--- src/rtl/mux2x1_out_buffer_if.sv ---
// Valid/ready capture and consume channels of the mux output buffer.
// The buffer sits on the slave side. The producer and consumer environment sits on the master side.
interface mux2x1_out_buffer_if #(
    parameter int WIDTH = 4
);
    logic             in_valid;
    logic [WIDTH-1:0] in_data;
    logic             in_sel;
    logic             in_ready;
    logic             out_valid;
    logic [WIDTH-1:0] out_data;
    logic             out_sel;
    logic             out_ready;

    modport slave (
        input  in_valid, in_data, in_sel, out_ready,
        output in_ready, out_valid, out_data, out_sel
    );

    modport master (
        output in_valid, in_data, in_sel, out_ready,
        input  in_ready, out_valid, out_data, out_sel
    );
endinterface

--- src/rtl/mux2x1_out_buffer.sv ---
// Capture FIFO for 2x1 mux results, storing {sel,data} pairs.
// It also keeps saturating drop and sel1 statistics.
module mux2x1_out_buffer #(
    parameter int WIDTH = 4,
    parameter int DEPTH = 4,
    parameter int CNTW  = 8
) (
    input  logic                     clk,
    input  logic                     rst,
    mux2x1_out_buffer_if.slave       bus,
    output logic [$clog2(DEPTH):0]   count,
    output logic                     full,
    output logic                     empty,
    output logic [CNTW-1:0]          drop_cnt,
    output logic [CNTW-1:0]          sel1_cnt
);
    localparam int AW = $clog2(DEPTH);

    logic [WIDTH:0]  mem_q [DEPTH];
    logic [AW-1:0]   wr_ptr_q, wr_ptr_d;
    logic [AW-1:0]   rd_ptr_q, rd_ptr_d;
    logic [AW:0]     count_q,  count_d;
    logic [CNTW-1:0] drop_q,   drop_d;
    logic [CNTW-1:0] sel1_q,   sel1_d;
    logic            full_w, empty_w, push, pop;

    assign full_w  = (count_q == (AW+1)'(DEPTH));
    assign empty_w = (count_q == '0);
    // Handshake status is decoded from registered count only.
    assign push    = bus.in_valid & ~full_w;
    assign pop     = bus.out_ready & ~empty_w;

    always_comb begin
        wr_ptr_d = wr_ptr_q;
        rd_ptr_d = rd_ptr_q;
        count_d  = count_q;
        drop_d   = drop_q;
        sel1_d   = sel1_q;
        if (push)
            wr_ptr_d = wr_ptr_q + AW'(1);
        if (pop)
            rd_ptr_d = rd_ptr_q + AW'(1);
        if (push && !pop)
            count_d = count_q + (AW+1)'(1);
        else if (pop && !push)
            count_d = count_q - (AW+1)'(1);
        if (bus.in_valid && full_w && !(&drop_q))
            drop_d = drop_q + CNTW'(1);
        if (push && bus.in_sel && !(&sel1_q))
            sel1_d = sel1_q + CNTW'(1);
    end

    always_ff @(posedge clk or posedge rst) begin
        if (rst) begin
            wr_ptr_q <= '0;
            rd_ptr_q <= '0;
            count_q  <= '0;
            drop_q   <= '0;
            sel1_q   <= '0;
        end else begin
            wr_ptr_q <= wr_ptr_d;
            rd_ptr_q <= rd_ptr_d;
            count_q  <= count_d;
            drop_q   <= drop_d;
            sel1_q   <= sel1_d;
        end
    end

    // Storage is intentionally not reset; contents are don't-care until written.
    always_ff @(posedge clk) begin
        if (push)
            mem_q[wr_ptr_q] <= {bus.in_sel, bus.in_data};
    end

    assign bus.in_ready  = ~full_w;
    assign bus.out_valid = ~empty_w;
    assign bus.out_data  = mem_q[rd_ptr_q][WIDTH-1:0];
    assign bus.out_sel   = mem_q[rd_ptr_q][WIDTH];
    assign count         = count_q;
    assign full          = full_w;
    assign empty         = empty_w;
    assign drop_cnt      = drop_q;
    assign sel1_cnt      = sel1_q;
endmodule

--- src/flat_wrapper.sv ---
// flat-port wrapper written by rule: the top's interface ports become plain ports
module mux2x1_out_buffer_flat 
#(
    parameter int WIDTH = 4,
    parameter int DEPTH = 4,
    parameter int CNTW  = 8
)
  (clk, rst, count, full, empty, drop_cnt, sel1_cnt, bus_in_valid, bus_in_data, bus_in_sel, bus_out_ready, bus_in_ready, bus_out_valid, bus_out_data, bus_out_sel);
  mux2x1_out_buffer_if #(.WIDTH(WIDTH)) bus_i ();
  input  logic clk;
  input  logic rst;
  output logic [$clog2(DEPTH):0] count;
  output logic full;
  output logic empty;
  output logic [CNTW-1:0] drop_cnt;
  output logic [CNTW-1:0] sel1_cnt;
  input wire logic [$bits(bus_i.in_valid)-1:0] bus_in_valid;
  input wire logic [$bits(bus_i.in_data)-1:0] bus_in_data;
  input wire logic [$bits(bus_i.in_sel)-1:0] bus_in_sel;
  input wire logic [$bits(bus_i.out_ready)-1:0] bus_out_ready;
  output wire logic [$bits(bus_i.in_ready)-1:0] bus_in_ready;
  output wire logic [$bits(bus_i.out_valid)-1:0] bus_out_valid;
  output wire logic [$bits(bus_i.out_data)-1:0] bus_out_data;
  output wire logic [$bits(bus_i.out_sel)-1:0] bus_out_sel;
  assign bus_i.in_valid = bus_in_valid;
  assign bus_i.in_data = bus_in_data;
  assign bus_i.in_sel = bus_in_sel;
  assign bus_i.out_ready = bus_out_ready;
  assign bus_in_ready = bus_i.in_ready;
  assign bus_out_valid = bus_i.out_valid;
  assign bus_out_data = bus_i.out_data;
  assign bus_out_sel = bus_i.out_sel;
  mux2x1_out_buffer #(.WIDTH(WIDTH), .DEPTH(DEPTH), .CNTW(CNTW)) u_core (.clk(clk), .rst(rst), .bus(bus_i), .count(count), .full(full), .empty(empty), .drop_cnt(drop_cnt), .sel1_cnt(sel1_cnt));
endmodule
--- config.mk ---
export PLATFORM = asap7
export DESIGN_NAME = mux2x1_out_buffer_flat
export DESIGN_NICKNAME = d
export VERILOG_FILES = /design/src/rtl/mux2x1_out_buffer_if.sv /design/src/rtl/mux2x1_out_buffer.sv /design/src/flat_wrapper.sv
export SDC_FILE = /design/constraint.sdc
export NUM_CORES = 1
export LEC_CHECK = 0
export BUFFER_PORTS_ARGS = -buffer_cell BUFx2_ASAP7_75t_R
export CAP_MARGIN = 20
export CORE_MARGIN = 1
export CORE_UTILIZATION = 60
export CORNER = TC
export DETAILED_ROUTE_END_ITERATION = 16
export GPL_TIMING_DRIVEN = 0
export MAX_ROUTING_LAYER = M5
export PLACE_DENSITY = 0.85
export SLEW_MARGIN = 30
export SYNTH_ARGS = -nofsm -noshare
export SYNTH_HDL_FRONTEND = slang
export SYNTH_SLANG_ARGS = --single-unit
--- constraint.sdc ---
# times in ps, capacitances in fF
create_clock -name clk -period 440 [get_ports clk]
set_clock_uncertainty 15 [all_clocks]
set_input_delay 22 -clock clk [delete_from_list [all_inputs] [get_ports clk]]
set_output_delay 22 -clock clk [all_outputs]
set_load 1 [all_outputs]
# --- Word-level counts from Yosys, hierarchy flattened ---
# Memory sizes are Yosys's and may differ from the RTL's.
# Cells that the tools add are included.
classes:
  addsub: 6
  n_eq_ne: 1
  muxes: 4
  bitwise_logic: 4
  n_reduce_logical: 14
ops:
  columns: ["op", "count"]
  rows:
  - ["$add 8x1->8 const B", 2]
  - ["$reduce_and 8->1", 2]
  - ["$logic_and 1x1->1", 6]
  - ["$mux 3", 2]
  - ["$add 2x1->2 const B", 2]
  - ["$logic_not 1->1", 4]
  - ["$add 3x1->3 const B", 1]
  - ["$eq 3x3->1 const B", 1]
  - ["$logic_not 3->1", 1]
  - ["$sub 3x1->3 const B", 1]
  - ["$and 1x1->1", 2]
  - ["$mux 1", 2]
  - ["$not 1->1", 2]
  - ["$reduce_bool 2->1", 1]
totals:
  register_bits: 23
  mem_bits_rw: 20
  inputBits: 9
  output_inout_bits: 28
  memories: 1
memory_table:
  columns: ["name", "words", "word_bits", "rd", "rd_ports_with_merged_regs", "write_ports", "line", "rtl"]
  rows:
  - ["u_core.mem_q", 4, 5, 1, 0, 1, "mux2x1_out_buffer.sv:19", "logic [WIDTH:0] mem_q [DEPTH];"]

# --- Logic depth before layout (Yosys ltp) ---
depth:
  word_depth: 7
  ltp_mapped: 6
  mapped_depth_nobuf: 4

# --- Worst setup path after synthesis ---
# OpenSTA, ideal clock, no wires.
synth_timing:
  kind: "flip-flop to flip-flop"
  start: "reg u_core.sel1_q[2], in the netlist u_core.sel1_cnt[2]"
  end: "reg u_core.sel1_q[2], in the netlist u_core.sel1_cnt[2]"
  arrival_time_ps: 225.6
  required_ps: 396.9
  slack_ps: 171.3
  path_stages_with_launch: 5
  path_buffers: 0
  synth_period_minus_slack_ps: 268.7
  path_cell_list: "DFFASRHQNx1 -> OR5x1 -> OR4x1 -> AND5x1 -> XNOR2x1"
synth_between:
  elab_chain_len: 3
  word_cells_on_any_way: 4
  cone_classes: "add/sub (1); reduce/logical (3)"
synth_lines:
  columns: ["element", "line", "rtl"]
  rows:
  - ["start: declaration", "mux2x1_out_buffer.sv:24", "logic [CNTW-1:0] sel1_q, sel1_d;"]
  - ["start signal: assignment", "mux2x1_out_buffer.sv:65", "sel1_q <= sel1_d;"]
  - ["parallel branches: the longest is 3 deep, another holds $add 8x1->8", null, null]
# Parallel ways; which one is timed is not known.
# A chain may end at the register's enable or synchronous reset.

# --- Worst setup path after layout ---
layout_timing:
  start: "reg u_core.rd_ptr_q[0]"
  end: "out bus_out_data[1]"
layout_between:
  elab_chain_len: 1
layout_lines:
  columns: ["element", "line", "rtl"]
  rows:
  - ["start: declaration", "mux2x1_out_buffer.sv:21", "logic [AW-1:0] rd_ptr_q, rd_ptr_d;"]
  - ["start signal: assignment", "mux2x1_out_buffer.sv:62", "rd_ptr_q <= rd_ptr_d;"]
  - ["$mem_v2 4x5", null, null]
  - ["end: declaration", "flat_wrapper.sv:23", "output wire logic [$bits(bus_i.out_data)-1:0] bus_out_data;"]
# No other way between the ends.

==> impl_results.md <==
* Area grow syn2layout at 21.47%
* Reg2reg start: u_core.sel1_cnt[2]
* Crit share post-route at 0.6839
* Via density per instance at 6.382
* IO Port Bufs at 35
* Initial Util at 0.6309
* Length in cells of the worst reg-to-reg path at 4
* # Post-CTS Setup Buffers at 0
* Post-Place Worst Slack at 159.3 ps
* CP endpoint kind: primary output
* Logic pwr share at 0.491
* Synthesized flop and latch total at 43
* Fmax at 3.323 GHz
* # Max-Cap Violations at 0
* Hold Fails Final Rpt at 0
* Hold_sp: bus_in_sel
* Vias in the first global route at 2210
* Internal Power at 0.3766 mW
* Remaining DRCs at 0
* Relative slew margins at 0.3981
* Status: completed
* P_leak at 27.94 nW
* Sequential fraction of the synthesis area at 0.4540
* Total Routed Length at 571 µm
* Final TNS setup at 0 ps
* WL per Instance at 1.527 µm
* R2r endpoint: u_core.sel1_cnt[2]
* GP Congestion at 0.5783
* Clock latency on the worst-skew pair at 56 ps
* Core area at 50.80 µm²
* Maximum vdd ir drop at 3199 µV
* Largest net degree at the start of global routing at 24
* Final slew viol count at 0
* Cell with the most instances on the worst path: BUFx2
* DP HPWL at 413.9 µm
* Library cells used by synthesis at 27
* Yosys warns at 1
* WP data required at 403 ps
* Worst EP arrival at 264 ps
* Die width at 9.308 µm
* Nets at 330
* CP Launch Type: flop
* Layout cell share with drive strength beyond 1 at 0.3354
* Crit Path Class: flop to primary output
* Clock buffer depth at 2
* Antenna diode count at 0
* DR iter-0 viols at 21
* Net Sw Frac at 0.3654
* Die ar. at 86.64 µm²
* Pwr Density at 15240 nW/µm²
* CTS resizes at 0
* Hold path cells at 3
* Worst setup path startpoint: u_core.rd_ptr_q[0]
* Worst Slack Setup Final at 139.1 ps
* Syn Area/Cell at 0.1335 µm²
* Clk root buf: BUFx2
* Total grt overflow at 0
* Hold WC Path Type: input pin to flop
* Clk sinks at 43
* Crit path max fanout at 10
* Worst-path cell chain: INVx1 -> BUFx2 -> NAND2x1 -> OA21x2 -> AO21x1 -> BUFx2
* WHS Endpoint: u_core.mem_q[3][4]
* GRT Total Usage at 0.1102
* H-tree Lvls at 2
* Clock slew seen by the registers of the worst setup and hold paths at 41 ps
* Reg2reg setup slack at 158 ps
* Boundary pin count at 37
* Global-route wire length before repair at 954 µm
* Slowest cell on crit path: DFFASRHQNx1
* Post-route minimum period at 300.9 ps
* Sequential power share at 0.415
* TritonRoute pass-1 iters at 2
* Mapped Area at 32.05 µm²
* RSZ-0062 raised after global routing: false
* Rows at 26
* Post-DRT Antenna Nets at 0
* Cell count after synthesis at 240
* NetSw at 0.2168 mW
* Die Y-Extent at 9.308 µm
* Slew @ Worst Pin at 192.6 ps
* Clk network pwr share at 0.094
* Delay of the slowest cell on the worst path at 75 ps
* Total CTS buffers at 5
* CTS tree: built
* Setup violations, final at 0
* DR vias at 2387
## area by class of cell
type	instances	area, µm²
plain buffers	10	0.7582
multi-input cells	147	14.99
inverters	39	1.706
flip-flops and latches	43	14.55
tie cells	23	1.006
clock inverters	1	0.07290
fillers	289	11.87
repair buffers	52	3.791
clock buffers	7	0.5395
well taps	52	1.516
## per-layer routing
layer	wire length [µm]	track usage
M5	16	0.02447
M6	0	-
M7	0	-
M4	45	0.02485
M3	302	0.1795
M2	206	0.1823
## cell usage after synthesis
cell type	count	area, µm²
NOR2x1	19	1.662
AND2x4	1	0.1458
OR4x2	1	0.1166
OR5x1	2	0.2333
TIEHIx1	1	0.04374
OA21x2	10	1.021
NAND2x1	17	1.487
AND3x1	15	1.312
BUFx2	8	0.5832
AOI21x1	2	0.2333
AO21x1	30	2.624
OR4x1	7	0.7144
OR3x1	6	0.5249
AND4x2	2	0.2333
OAI21x1	2	0.2333
AND2x2	3	0.2624
DFFASRHQNx1	23	8.719
DFFHQNx1	20	5.832
XNOR2x2	10	1.604
OR2x2	1	0.08748
AND4x1	1	0.1021
AOI211x1	1	0.1750
XNOR2x1	4	0.6998
INVx1	39	1.706
BUFx3	2	0.1750
AND5x1	3	0.3499
OA211x2	10	1.166
## registers in the layout, indices dropped and copies added (netlist names)
register	count
u_core.wr_ptr_q	2
u_core.mem_q	20
u_core.count	3
u_core.drop_cnt	8
u_core.sel1_cnt	8
u_core.rd_ptr_q	2
## through the flow
stage	utilization	instance area [µm²]	instances	hold WS (ps)	power (mW)
after floorplan	-	33.01	262	15.20	0.4742
after global placement	0.7299	37.08	349	38.08	0.5351
after detailed placement	0.7299	37.08	349	38.44	0.5401
after CTS	0.7664	38.93	374	1.973	0.5940
after global routing	0.7664	38.93	374	1.321	0.6146
final	0.7664	38.93	374	2.863	0.5934
## cells by family (layout without fill, tap and decap cells)
kind of cell    count (synthesis)  after routing  synth area share
simple gates                   78             78            0.2257
compound gates                 55             55            0.1702
buf+inv                        49            109           0.07689
flops                          43             43            0.4540
xor+xnor                       14             14           0.07188
other cells                     1             23          0.001365
## placed cells by master (no fill, tap or decap), types with 10 or more instances in the layout
cell         count
XNOR2x2         10
AND3x1          15
DFFHQNx1        20
OA21x2          10
TIEHIx1         23
INVx1           39
AO21x1          30
NAND2x1         17
OA211x2         10
DFFASRHQNx1     23
NOR2x1          19
BUFx2           66
## critical path: cells and delay by family, from the launching register on
kind | cells | cell delay (ps)
buf+inv | 3 | 79
compound gates | 2 | 39
simple gates | 1 | 13
flops | 1 | 75
## worst max-delay path by stage
stage	cells past startpoint	endpoint	slack, ps
global route	6	bus_out_data[1]	128
detailed placement	4	u_core.sel1_cnt[2]	159
floorplan	4	u_core.sel1_cnt[2]	171
CTS	6	bus_out_data[1]	139
global placement	4	u_core.sel1_cnt[2]	160
finish	6	bus_out_data[1]	139
## power groups by stage
stage               Combinational, mW  Sequential, mW  Clock (mW)
finish                          0.292           0.246      0.0557
global route                    0.306           0.250      0.0586
CTS                             0.293           0.246      0.0554
detailed placement              0.289           0.251           0
global placement                0.285           0.250           0
floorplan                       0.229           0.245           0
## timing repair
item | CTS | global route
hold buffers | 17 | 0
hold endpoints to repair | 41 | 0
endpoints found under the setup margin | 0 | 0
Note: power is estimated with default switching activity, not from simulation.
